===== src/rtl/mem_arbiter_if.sv =====
// Bundle of loader, fetch and debug request ports plus the memory-controller side.
// The arbiter uses the slave view; the surrounding system drives through the master view.
interface mem_arbiter_if;
    logic        ld_req;
    logic        ld_wren;
    logic        ld_done;
    logic [31:0] ld_addr;
    logic [31:0] ld_wdata;
    logic        f_req;
    logic        f_wren;
    logic [31:0] f_addr;
    logic [31:0] f_wdata;
    logic        d_req;
    logic        d_wren;
    logic [31:0] d_addr;
    logic [31:0] d_wdata;
    logic        ld_gnt;
    logic        f_gnt;
    logic        d_gnt;
    logic        f_rvalid;
    logic        d_rvalid;
    logic [31:0] f_rdata;
    logic [31:0] d_rdata;
    logic        f_stall;
    logic [31:0] mem_address;
    logic [31:0] mem_data_in;
    logic        mem_wren;
    logic [31:0] mem_data_out;
    logic        run;
    logic [1:0]  owner;

    modport slave (
        input  ld_req, ld_wren, ld_done, ld_addr, ld_wdata,
        input  f_req, f_wren, f_addr, f_wdata,
        input  d_req, d_wren, d_addr, d_wdata,
        input  mem_data_out,
        output ld_gnt, f_gnt, d_gnt, f_rvalid, d_rvalid, f_rdata, d_rdata,
        output f_stall, mem_address, mem_data_in, mem_wren, run, owner
    );

    modport master (
        output ld_req, ld_wren, ld_done, ld_addr, ld_wdata,
        output f_req, f_wren, f_addr, f_wdata,
        output d_req, d_wren, d_addr, d_wdata,
        output mem_data_out,
        input  ld_gnt, f_gnt, d_gnt, f_rvalid, d_rvalid, f_rdata, d_rdata,
        input  f_stall, mem_address, mem_data_in, mem_wren, run, owner
    );
endinterface


===== src/rtl/mem_arbiter.sv =====
// Single-port memory arbiter: loader owns memory until ld_done, then fetch and debug
// share it with fetch favoured for up to FETCH_BURST back-to-back grants.
module mem_arbiter #(
    parameter int FETCH_BURST = 4
) (
    input  logic         clock,
    input  logic         reset_n,
    mem_arbiter_if.slave bus
);
    localparam int CW = $clog2(FETCH_BURST + 1);
    localparam logic [CW-1:0] BURST_MAX = CW'(FETCH_BURST);

    typedef enum logic {PH_LOAD, PH_RUN} phase_e;
    typedef enum logic [1:0] {
        OWN_NONE = 2'b00,
        OWN_LD   = 2'b01,
        OWN_F    = 2'b10,
        OWN_D    = 2'b11
    } owner_e;

    phase_e          phase_q, phase_d;
    logic            last_dbg_q, last_dbg_d;
    logic [CW-1:0]   burst_cnt_q, burst_cnt_d;
    logic            f_rvalid_q, f_rvalid_d;
    logic            d_rvalid_q, d_rvalid_d;
    owner_e          owner;

    always_ff @(posedge clock or negedge reset_n) begin
        if (!reset_n) begin
            phase_q     <= PH_LOAD;
            last_dbg_q  <= 1'b1;
            burst_cnt_q <= '0;
            f_rvalid_q  <= 1'b0;
            d_rvalid_q  <= 1'b0;
        end else begin
            phase_q     <= phase_d;
            last_dbg_q  <= last_dbg_d;
            burst_cnt_q <= burst_cnt_d;
            f_rvalid_q  <= f_rvalid_d;
            d_rvalid_q  <= d_rvalid_d;
        end
    end

    always_comb begin
        phase_d     = phase_q;
        owner       = OWN_NONE;
        last_dbg_d  = last_dbg_q;
        burst_cnt_d = burst_cnt_q;

        case (phase_q)
            PH_LOAD: begin
                if (bus.ld_done) phase_d = PH_RUN;
                if (bus.ld_req)  owner   = OWN_LD;
            end
            PH_RUN: begin
                // Contention: fetch keeps the port until its burst allowance is used up.
                if (bus.f_req && bus.d_req)
                    owner = (last_dbg_q || (burst_cnt_q < BURST_MAX)) ? OWN_F : OWN_D;
                else if (bus.f_req)
                    owner = OWN_F;
                else if (bus.d_req)
                    owner = OWN_D;
            end
            default: phase_d = PH_LOAD;
        endcase

        if (!reset_n) owner = OWN_NONE;

        if (owner == OWN_F) last_dbg_d = 1'b0;
        if (owner == OWN_D) last_dbg_d = 1'b1;

        if (!bus.d_req || owner == OWN_D)
            burst_cnt_d = '0;
        else if (owner == OWN_F && burst_cnt_q < BURST_MAX)
            burst_cnt_d = burst_cnt_q + CW'(1);

        f_rvalid_d = (owner == OWN_F) && !bus.f_wren;
        d_rvalid_d = (owner == OWN_D) && !bus.d_wren;
    end

    always_comb begin
        bus.mem_address = '0;
        bus.mem_data_in = '0;
        bus.mem_wren    = 1'b0;
        case (owner)
            OWN_LD: begin
                bus.mem_address = bus.ld_addr;
                bus.mem_data_in = bus.ld_wdata;
                bus.mem_wren    = bus.ld_wren;
            end
            OWN_F: begin
                bus.mem_address = bus.f_addr;
                bus.mem_data_in = bus.f_wdata;
                bus.mem_wren    = bus.f_wren;
            end
            OWN_D: begin
                bus.mem_address = bus.d_addr;
                bus.mem_data_in = bus.d_wdata;
                bus.mem_wren    = bus.d_wren;
            end
            default: ;
        endcase
    end

    assign bus.ld_gnt   = (owner == OWN_LD);
    assign bus.f_gnt    = (owner == OWN_F);
    assign bus.d_gnt    = (owner == OWN_D);
    assign bus.owner    = owner;
    assign bus.run      = (phase_q == PH_RUN);
    assign bus.f_stall  = (bus.f_req && (owner != OWN_F)) || (phase_q == PH_LOAD);
    assign bus.f_rvalid = f_rvalid_q;
    assign bus.d_rvalid = d_rvalid_q;
    assign bus.f_rdata  = bus.mem_data_out;
    assign bus.d_rdata  = bus.mem_data_out;
endmodule

===== src/flat_wrapper.sv =====
// flat-port wrapper written by rule: the top's interface ports become plain ports
module mem_arbiter_flat 
#(
    parameter int FETCH_BURST = 4
)
  (clock, reset_n, bus_ld_req, bus_ld_wren, bus_ld_done, bus_ld_addr, bus_ld_wdata, bus_f_req, bus_f_wren, bus_f_addr, bus_f_wdata, bus_d_req, bus_d_wren, bus_d_addr, bus_d_wdata, bus_mem_data_out, bus_ld_gnt, bus_f_gnt, bus_d_gnt, bus_f_rvalid, bus_d_rvalid, bus_f_rdata, bus_d_rdata, bus_f_stall, bus_mem_address, bus_mem_data_in, bus_mem_wren, bus_run, bus_owner);
  mem_arbiter_if bus_i ();
  input  logic clock;
  input  logic reset_n;
  input wire logic [$bits(bus_i.ld_req)-1:0] bus_ld_req;
  input wire logic [$bits(bus_i.ld_wren)-1:0] bus_ld_wren;
  input wire logic [$bits(bus_i.ld_done)-1:0] bus_ld_done;
  input wire logic [$bits(bus_i.ld_addr)-1:0] bus_ld_addr;
  input wire logic [$bits(bus_i.ld_wdata)-1:0] bus_ld_wdata;
  input wire logic [$bits(bus_i.f_req)-1:0] bus_f_req;
  input wire logic [$bits(bus_i.f_wren)-1:0] bus_f_wren;
  input wire logic [$bits(bus_i.f_addr)-1:0] bus_f_addr;
  input wire logic [$bits(bus_i.f_wdata)-1:0] bus_f_wdata;
  input wire logic [$bits(bus_i.d_req)-1:0] bus_d_req;
  input wire logic [$bits(bus_i.d_wren)-1:0] bus_d_wren;
  input wire logic [$bits(bus_i.d_addr)-1:0] bus_d_addr;
  input wire logic [$bits(bus_i.d_wdata)-1:0] bus_d_wdata;
  input wire logic [$bits(bus_i.mem_data_out)-1:0] bus_mem_data_out;
  output wire logic [$bits(bus_i.ld_gnt)-1:0] bus_ld_gnt;
  output wire logic [$bits(bus_i.f_gnt)-1:0] bus_f_gnt;
  output wire logic [$bits(bus_i.d_gnt)-1:0] bus_d_gnt;
  output wire logic [$bits(bus_i.f_rvalid)-1:0] bus_f_rvalid;
  output wire logic [$bits(bus_i.d_rvalid)-1:0] bus_d_rvalid;
  output wire logic [$bits(bus_i.f_rdata)-1:0] bus_f_rdata;
  output wire logic [$bits(bus_i.d_rdata)-1:0] bus_d_rdata;
  output wire logic [$bits(bus_i.f_stall)-1:0] bus_f_stall;
  output wire logic [$bits(bus_i.mem_address)-1:0] bus_mem_address;
  output wire logic [$bits(bus_i.mem_data_in)-1:0] bus_mem_data_in;
  output wire logic [$bits(bus_i.mem_wren)-1:0] bus_mem_wren;
  output wire logic [$bits(bus_i.run)-1:0] bus_run;
  output wire logic [$bits(bus_i.owner)-1:0] bus_owner;
  assign bus_i.ld_req = bus_ld_req;
  assign bus_i.ld_wren = bus_ld_wren;
  assign bus_i.ld_done = bus_ld_done;
  assign bus_i.ld_addr = bus_ld_addr;
  assign bus_i.ld_wdata = bus_ld_wdata;
  assign bus_i.f_req = bus_f_req;
  assign bus_i.f_wren = bus_f_wren;
  assign bus_i.f_addr = bus_f_addr;
  assign bus_i.f_wdata = bus_f_wdata;
  assign bus_i.d_req = bus_d_req;
  assign bus_i.d_wren = bus_d_wren;
  assign bus_i.d_addr = bus_d_addr;
  assign bus_i.d_wdata = bus_d_wdata;
  assign bus_i.mem_data_out = bus_mem_data_out;
  assign bus_ld_gnt = bus_i.ld_gnt;
  assign bus_f_gnt = bus_i.f_gnt;
  assign bus_d_gnt = bus_i.d_gnt;
  assign bus_f_rvalid = bus_i.f_rvalid;
  assign bus_d_rvalid = bus_i.d_rvalid;
  assign bus_f_rdata = bus_i.f_rdata;
  assign bus_d_rdata = bus_i.d_rdata;
  assign bus_f_stall = bus_i.f_stall;
  assign bus_mem_address = bus_i.mem_address;
  assign bus_mem_data_in = bus_i.mem_data_in;
  assign bus_mem_wren = bus_i.mem_wren;
  assign bus_run = bus_i.run;
  assign bus_owner = bus_i.owner;
  mem_arbiter #(.FETCH_BURST(FETCH_BURST)) u_core (.clock(clock), .reset_n(reset_n), .bus(bus_i));
endmodule

===== config.mk =====
export PLATFORM = ihp-sg13g2
export DESIGN_NAME = mem_arbiter_flat
export DESIGN_NICKNAME = d
export VERILOG_FILES = /design/src/rtl/mem_arbiter_if.sv /design/src/rtl/mem_arbiter.sv /design/src/flat_wrapper.sv
export SDC_FILE = /design/constraint.sdc
export NUM_CORES = 1
export LEC_CHECK = 0
export BUFFER_PORTS_ARGS = -buffer_cell sg13g2_buf_2
export CORE_MARGIN = 22
export CORE_UTILIZATION = 25
export DETAILED_ROUTE_END_ITERATION = 16
export PLACE_DENSITY = 0.67
export SYNTH_ARGS = -nofsm -noshare
export SYNTH_HDL_FRONTEND = slang
export SYNTH_SLANG_ARGS = --single-unit

===== constraint.sdc =====
create_clock -name clock -period 1.06 [get_ports clock]
set_input_delay 0.106 -clock clock [delete_from_list [all_inputs] [get_ports clock]]
set_output_delay 0.106 -clock clock [all_outputs]
set_load 0.05 [all_outputs]

==> results.cfg, run 1 <==
[clocking]
htree_levels = 1
cts_buffers = 3
numClockSinks = 7
clk_latency_ns = 0.12
hold_buffers = 0
cts_root_buf = buf_8
clockBufferDepth = 2
clk_transition_reported_paths_ns = 0.02
tritoncts = built

[placement]
dpl_worst_slack_ns = -0.0850
gp_congestion = 0.623
dp_cells = 826
io_buffers = 274
place_hpwl_microns = 20700

[route]
drt_first_iter_violations = 234
viasPerCell = 5.56
route.detailed.drc = 0
dr.pass1.iters = 4
ant_nets = 0
avgRoutedWirePerCell_microns = 29.3
totalWireLength_microns = 24600
vias = 4669

[run]
drv_cap = 0

[power]
p_total_mw = 1.92
peakVddDrop_mv = 1.88
p_per_area_nw_per_um2 = 193
power_leakage_nw = 858

[min_path]
hold_path_class = input port to flop

[floorplanning]
tap_cells = 0
initial_utilization_pct = 25.5
die-area_sq_um = 37500
rows = 39
ios = 371
core_area_sq_um = 22000
fp.dieH_microns = 194
chipWidth_microns = 194

[sta]
setup-violations-final = 64
fin_ws_ns = -0.0897
drv_fanout = 0
slew_violations = 0
fmax_mhz = 870
rsz0062_at_grt = true
finalHoldViolCount = 0
period_needed_ns = 1.15
fin_skew_ns = 0.00120
worst_pin_slew_ns = 0.180
slew_headroom_pct = 92.8
post-route-period-util_pct = 108

[finish]
ff_latch_area_sq_um = 348
num_antenna_cells = 0
nFillCells = 1385
final_common_cell = buf_2
final_cell_mix = buf_2, inv_1, nand3_1
multi_input_area_sq_um = 3640
nets = 1073
layout-drive-gt1-share_pct = 44.8
fin_cells = 839
syn_to_final_growth_pct = 76.9

[outcome]
status = complete, but fails checks
violations = negative setup slack

[global_routing]
grt_pass1_vias = 4806
grt_util_all_layers_pct = 8.15
grt_max_degree = 9
grt_overflow_total = 0
grt_antenna_before_repair = 0
grt_pass1_wl_microns = 34300

[synthesis]
synth.largest_area_cell = nand3b_1
syn_area_sq_um = 5600
avgSynthCellArea_sq_um = 9.99
seq_area_frac_synth_pct = 6.12
yosys_warnings = 1
synth-seq-cells = 7
netlist_top_cells_area = nand3b_1, nand4_1, buf_1, nand3_1, a21oi_1
yosys.area.top_type_share_pct = 15.2
postSynthCellCount = 561
yosys.cell_types.count = 21
syn_nets = 794

[setup_path]
cp_common_cell = buf_4
path_cells = buf_4, buf_4, nand4_1, a21oi_1, nand3b_1, buf_8
crit_family = buffers and inverters
startpoint_type = flop
crit_buf_inv = 3
critPathMaxFanout = 8
end_kind = primary output
cp_data_required_time_ns = 0.95
critPathSlowestCell = dfrbpq_2
crit_arrival_ns = 1.04
worstSetupPathType = flop to primary output
max_stage_delay_ns = 0.20
-- cells in the mapped netlist (all sizes together) --
library cell	number
or3	1
nand3	69
and3	1
buf	129
a221oi	3
a21oi	68
nor2b	2
dfrbpq	7
nand3b	67
nand2	3
inv	71
nand2b	1
a21o	2
nand4	66
o21ai	3
or2	66
and2	2
-- worst register-to-register path: stages, from the launching register on --
cell	delay, ns
dfrbpq_2	0.20
and3_2	0.20
buf_16	0.12
buf_16	0.07
and2_2	0.12
buf_2	0.09
buf_2	0.07
a21o_1	0.06
-- cell type report --
type / count / share of cell area (%)
repair buffers: 403 / 55.1
multi-input cells: 354 / 36.7
inverters: 71 / 3.90
flip-flops and latches: 7 / 3.51
clock buffers: 3 / 0.714
clock inverters: 1 / 0.0549
-- where the power goes --
| part | internal (mW) | switching (mW) |
|---|---|---|
| sequential | 0.365 | 0.00409 |
| combinational | 0.633 | 0.627 |
| clock | 0.210 | 0.0773 |
-- routing by layer --
layer / wire (microns) / vias up / GRT usage, %
Metal4: 728 / 0 / 0.206
Metal1: - / 2416 / -
Metal5: 0 / - / 0
Metal3: 11300 / 124 / 13.4
Metal2: 12600 / 2129 / 19.7
-- per-stage QoR --
stage	instance area (sq um)	utilization [%]	hold slack (ns)	TNS, ns
after floorplan	5680	-	0.159	-3.10
after global placement	8190	37.2	0.212	-0.707
after detailed placement	8190	37.2	0.212	-1.80
after CTS	9420	42.8	0.115	-4.09
after global routing	9910	45.0	0.122	-8.60
final	9910	45.0	0.116	-3.87
-- sequential cells by signal, summed over array words and instances (netlist names) --
register and flops:
u_core.bus.f_rvalid 1, u_core.bus.d_rvalid 1, u_core.burst_cnt_q 3, u_core.bus.run 1
u_core.last_dbg_q 1
-- cell families after synthesis --
family	synth area share, %
AOI/OAI and AO/OA	12.7
and+or+nand+nor	51.5
DFF	6.12
buffers and inverters	29.6
-- worst paths after layout --
kind | from | endpoint | slack (ns) | cells past startpoint
max in group asynchronous | reset_n | u_core.last_dbg_q | 0.45 | 4
min in group asynchronous | reset_n | u_core.burst_cnt_q[0] | 0.22 | 1
min reg2reg | u_core.burst_cnt_q[1] | u_core.burst_cnt_q[1] | 0.32 | 2
max reg2reg | u_core.bus.run | u_core.last_dbg_q | 0.02 | 7
min | bus_f_wren | u_core.bus.f_rvalid | 0.12 | 2
max | u_core.bus.run | bus_mem_data_in[23] | -0.09 | 6
-- timing repair --
item | in CTS | in global routing
resized for setup | 149 | 53
setup buffers | 8 | 2
pin swaps | 18 | 23
endpoints found under the setup margin | 70 | 72
(Power assumes the default switching activity.)
==> inputs of run 2 (changes only) <==
- GPL_TIMING_DRIVEN: unset -> 0
==> results.cfg, run 2 (synthesized netlist as in run 1, its figures left out) <==
[outcome]
status = complete, but fails checks
violations = negative setup slack

[setup_path]
r2r_start = u_core.bus.run
worstSetupStartpoint = u_core.bus.run
critPathMaxFanout = 8
cp_common_cell = buf_16
crit_buf_inv = 5
startpoint_type = flop
worstSetupPathType = flop to primary output
path_cells = nand3b_1, buf_8, buf_16, buf_16, buf_16, or2_1, nand3b_1, buf_8
crit_arrival_ns = 1.23
end_kind = primary output
cp_data_required_time_ns = 0.95
crit_family = buffers and inverters
max_stage_delay_ns = 0.22
r2r_cells = 8
r2r_slack_ns = 0.02
timing.rr.end = u_core.burst_cnt_q[0]
critPathSlowestCell = nand3b_1

[power]
p_total_mw = 2.39
p_sw_mw = 0.990
p_int_mw = 1.40
power_frac_comb_pct = 72.3
p_per_area_nw_per_um2 = 204
power_leakage_nw = 782
seq_power_share_pct = 15.5
switching_share_pct = 41.5
pwr-share-clk_pct = 12.3
peakVddDrop_mv = 2.41

[finish]
nets = 1207
largest-register = u_core.burst_cnt_q
syn_to_final_growth_pct = 109
num_antenna_cells = 0
largest_reg_flops = 3
layout-drive-gt1-share_pct = 45.3
final_area_sq_um = 11700
final_cell_mix = buf_2, buf_8, buf_1
final_common_cell = buf_2
fin_cells = 973

[clocking]
tritoncts = built
numClockSinks = 7
htree_levels = 1
clk_latency_ns = 0.12
cts_root_buf = buf_8
cts_buffers = 3
clk_transition_reported_paths_ns = 0.02
hold_buffers = 0
clockBufferDepth = 2

[sta]
drv_fanout = 0
setup-violations-final = 68
fin_skew_ns = 0.00318
rsz0062_at_grt = true
worst_pin_slew_ns = 0.205
finalHoldViolCount = 0
period_needed_ns = 1.33
slew_headroom_pct = 91.8
fin_ws_ns = -0.273
fmax_mhz = 750
post-route-period-util_pct = 126
slew_violations = 0

[global_routing]
grt_pass1_vias = 5201
grtUsagemetal3_pct = 16.2
grt_util_all_layers_pct = 9.87
grt_antenna_before_repair = 0
grtUsagemetal4_pct = 0
busiest_layer = Metal2
grt_max_degree = 9
grt_overflow_total = 0
grt_pass1_wl_microns = 40900
use_metal2_pct = 24.2

[min_path]
min_path_cells = 2
min_to = u_core.bus.d_rvalid
holdCritStartpoint = bus_d_wren
hold_path_class = input port to flop

[floorplanning]
fp.dieH_microns = 194
ios = 371
tap_cells = 0
core_area_sq_um = 22000
chipWidth_microns = 194
die-area_sq_um = 37500
initial_utilization_pct = 25.5
rows = 39

[route]
drt_first_iter_violations = 229
dr.pass1.iters = 4
vias = 5175
route.detailed.drc = 0
totalWireLength_microns = 30100
viasPerCell = 5.32
ant_nets = 0
avgRoutedWirePerCell_microns = 31.0

[placement]
dp_cells = 956
io_buffers = 336
dpl_worst_slack_ns = -0.980
post_dp_cell_area_sq_um = 9160
place_hpwl_microns = 25400
gp_congestion = 0.666

[run]
drv_cap = 0
run 2: changes by cell type in the layout (fill, tap and decap cells not counted), sizes merged:
cell and delta:
buf +134
run 2: how the worst max path moves through the flow:
| stage | to | cells past startpoint |
|---|---|---|
| final | bus_mem_data_in[4] | 8 |
| after CTS | bus_mem_data_in[8] | 9 |
| after detailed placement | bus_mem_data_in[15] | 12 |
| after global placement | bus_mem_address[10] | 8 |
| after floorplan | bus_mem_address[13] | 6 |
| after global routing | bus_mem_data_in[4] | 8 |
run 2: area by class of cell:
| class | count | area (sq um) |
|---|---|---|
| flip-flops and latches | 7 | 348 |
| inverters | 71 | 386 |
| fillers | 1304 | 10300 |
| clock buffers | 3 | 70.8 |
| plain buffers | 125 | 1680 |
| multi-input cells | 354 | 3640 |
| clock inverters | 1 | 5.44 |
| repair buffers | 412 | 5570 |
run 2: metal layers:
layer | up-vias | wire length (microns)
Metal1 | 2683 | -
Metal2 | 2361 | 15800
Metal3 | 129 | 13800
Metal4 | 2 | 588
Metal5 | - | 3
run 2: repair_timing:
item | 4_1_cts | 5_1_grt
pin swaps | 34 | 26
setup buffers | 5 | 13
gates resized for setup | 246 | 61
endpoints found under the hold margin | 0 | 0
setup endpoints to repair | 78 | 71
run 2: power groups by stage:
stage	registers, mW	clock network [mW]	logic [mW]
floorplan	0.372	0	0.802
global placement	0.369	0	1.35
detailed placement	0.369	0	1.38
CTS	0.368	0.294	1.64
global route	0.369	0.309	1.81
finish	0.369	0.293	1.73
run 2: per-stage QoR:
| stage | TNS, ns | hold slack (ns) | utilization [%] |
|---|---|---|---|
| 2_1_floorplan | -3.10 | 0.159 | - |
| 4_1_cts | -10.33 | 0.117 | 50.0 |
| 3_5_place_dp | -56.45 | 0.244 | 41.6 |
| 5_1_grt | -16.41 | 0.115 | 53.2 |
| 6_report | -12.29 | 0.119 | 53.2 |
| 3_3_place_gp | -6.03 | 0.245 | 39.7 |
==> inputs of run 3 (changes only) <==
- MAX_ROUTING_LAYER: unset -> Metal4
==> results.cfg, run 3 (synthesized netlist as in run 1, its figures left out) <==
[clocking]
htree_levels = 1
clk_latency_ns = 0.12
tritoncts = built
hold_buffers = 0
clk_transition_reported_paths_ns = 0.02
cts_buffers = 3
cts_root_buf = buf_8
clockBufferDepth = 2
numClockSinks = 7

[power]
switching_share_pct = 41.4
p_int_mw = 1.40
peakVddDrop_mv = 2.34
pwr-share-clk_pct = 12.3
power_frac_comb_pct = 72.3
p_per_area_nw_per_um2 = 204
power_leakage_nw = 779
p_sw_mw = 0.992
seq_power_share_pct = 15.4

[sta]
slew_headroom_pct = 92.6
fin_skew_ns = 0.00365
post-route-period-util_pct = 123
fin_tns_setup_ns = -11.51
worst_pin_slew_ns = 0.185
whs_ns = 0.115
fin_ws_ns = -0.242
fmax_mhz = 768
rsz0062_at_grt = true
drv_fanout = 0
period_needed_ns = 1.30
slew_violations = 0
finalHoldViolCount = 0
setup-violations-final = 67

[min_path]
holdCritStartpoint = bus_f_wren
min_to = u_core.bus.f_rvalid
min_path_cells = 2
hold_path_class = input port to flop

[floorplanning]
ios = 371
core_area_sq_um = 22000
fp.dieH_microns = 194
chipWidth_microns = 194
initial_utilization_pct = 25.5
die-area_sq_um = 37500
tap_cells = 0
rows = 39

[route]
totalWireLength_microns = 30200
avgRoutedWirePerCell_microns = 31.0
drt_first_iter_violations = 256
route.detailed.drc = 0
viasPerCell = 5.34
ant_nets = 0
vias = 5207
dr.pass1.iters = 4

[global_routing]
grt_util_all_layers_pct = 13.7
grt_pass1_vias = 5249
grt_pass1_wl_microns = 41000
grt_antenna_before_repair = 0
grt_max_degree = 9
grt_overflow_total = 0

[finish]
fin_cells = 975
layout-drive-gt1-share_pct = 45.4
num_antenna_cells = 0
final_common_cell = buf_2
syn_to_final_growth_pct = 110
largest_reg_flops = 3
final_cell_mix = buf_2, buf_8, buf_1
post-route-util_pct = 53.4
nFillCells = 1301
largest-register = u_core.burst_cnt_q
nets = 1209

[setup_path]
timing.rr.end = u_core.bus.d_rvalid
crit_arrival_ns = 1.20
r2r_cells = 8
cp_common_cell = buf_16
max_stage_delay_ns = 0.20
crit_buf_inv = 5
critPathSlowestCell = nand3b_1
worstSetupStartpoint = u_core.bus.run
cp_data_required_time_ns = 0.95
startpoint_type = flop
critPathMaxFanout = 8
crit_family = buffers and inverters
worstSetupPathType = flop to primary output
r2r_start = u_core.bus.run
r2r_slack_ns = 0.01
path_cells = nand3b_1, buf_8, buf_16, buf_16, buf_16, or2_1, nand3b_1, buf_8
end_kind = primary output

[placement]
io_buffers = 336
dp_cells = 956
place_hpwl_microns = 25400
gp_congestion = 0.842
dpl_worst_slack_ns = -0.980

[run]
drv_cap = 0

[outcome]
violations = negative setup slack
status = complete, but fails checks
==> run 3: changes by cell type in the layout (fill, tap and decap cells not counted), sizes merged <==
cell,previous run,this run
buf,540,542
==> run 3: repair_timing <==
item,CTS,global route
pin swaps,34,29
setup buffers,5,15
gates resized for setup,246,61
endpoints found under the setup margin,78,71
==> run 3: power by group through the flow <==
stage	sequential, mW	clock, mW	combinational [mW]
3_3_place_gp	0.369	0	1.35
6_report	0.369	0.296	1.73
3_5_place_dp	0.369	0	1.38
2_1_floorplan	0.372	0	0.802
4_1_cts	0.368	0.294	1.64
5_1_grt	0.369	0.310	1.82
==> run 3: routing by layer <==
| metal | global-route usage [%] | wire length (microns) | up-vias | share of wire, % |
|---|---|---|---|---|
| Metal1 | - | - | 2692 | - |
| Metal2 | 24.3 | 15600 | 2359 | 52 |
| Metal3 | 16.1 | 13800 | 156 | 46 |
| Metal4 | 0 | 803 | 0 | 2.7 |
| Metal5 | - | 0 | - | 0 |
==> run 3: area by class of cell <==
cell class                 count  area (sq um)  area share (%)
buffer                       125          1680            14.3
sequential                     7           348            2.97
clock inverter                 1          5.44          0.0463
inverter                      71           386            3.29
multi-input combinational    354          3640            31.0
timing repair buffer         414          5620            47.8
clock buffer                   3          70.8           0.602
==> run 3: worst register-to-register path, stage by stage, from the launching register on <==
cell and delay [ns]:
dfrbpq_2 0.20, buf_2 0.09, buf_8 0.08, buf_16 0.08
buf_16 0.07, buf_16 0.07, nand3_1 0.10, a21oi_2 0.11
nor2b_2 0.13
==> run 3: worst max-delay path by stage <==
stage / to / slack [ns] / cells past startpoint
finish: bus_mem_data_in[4] / -0.24 / 8
global route: bus_mem_data_in[25] / -0.31 / 9
CTS: bus_mem_data_in[8] / -0.23 / 9
detailed placement: bus_mem_data_in[15] / -0.98 / 12
global placement: bus_mem_address[10] / -0.13 / 8
floorplan: bus_mem_address[13] / -0.07 / 6
==> run 3: through the flow <==
stage | power, mW | cell area, sq um
final | 2.40 | 11700
after global routing | 2.50 | 11700
after CTS | 2.31 | 11000
after detailed placement | 1.75 | 9160
after global placement | 1.71 | 8730
after floorplan | 1.17 | 5680
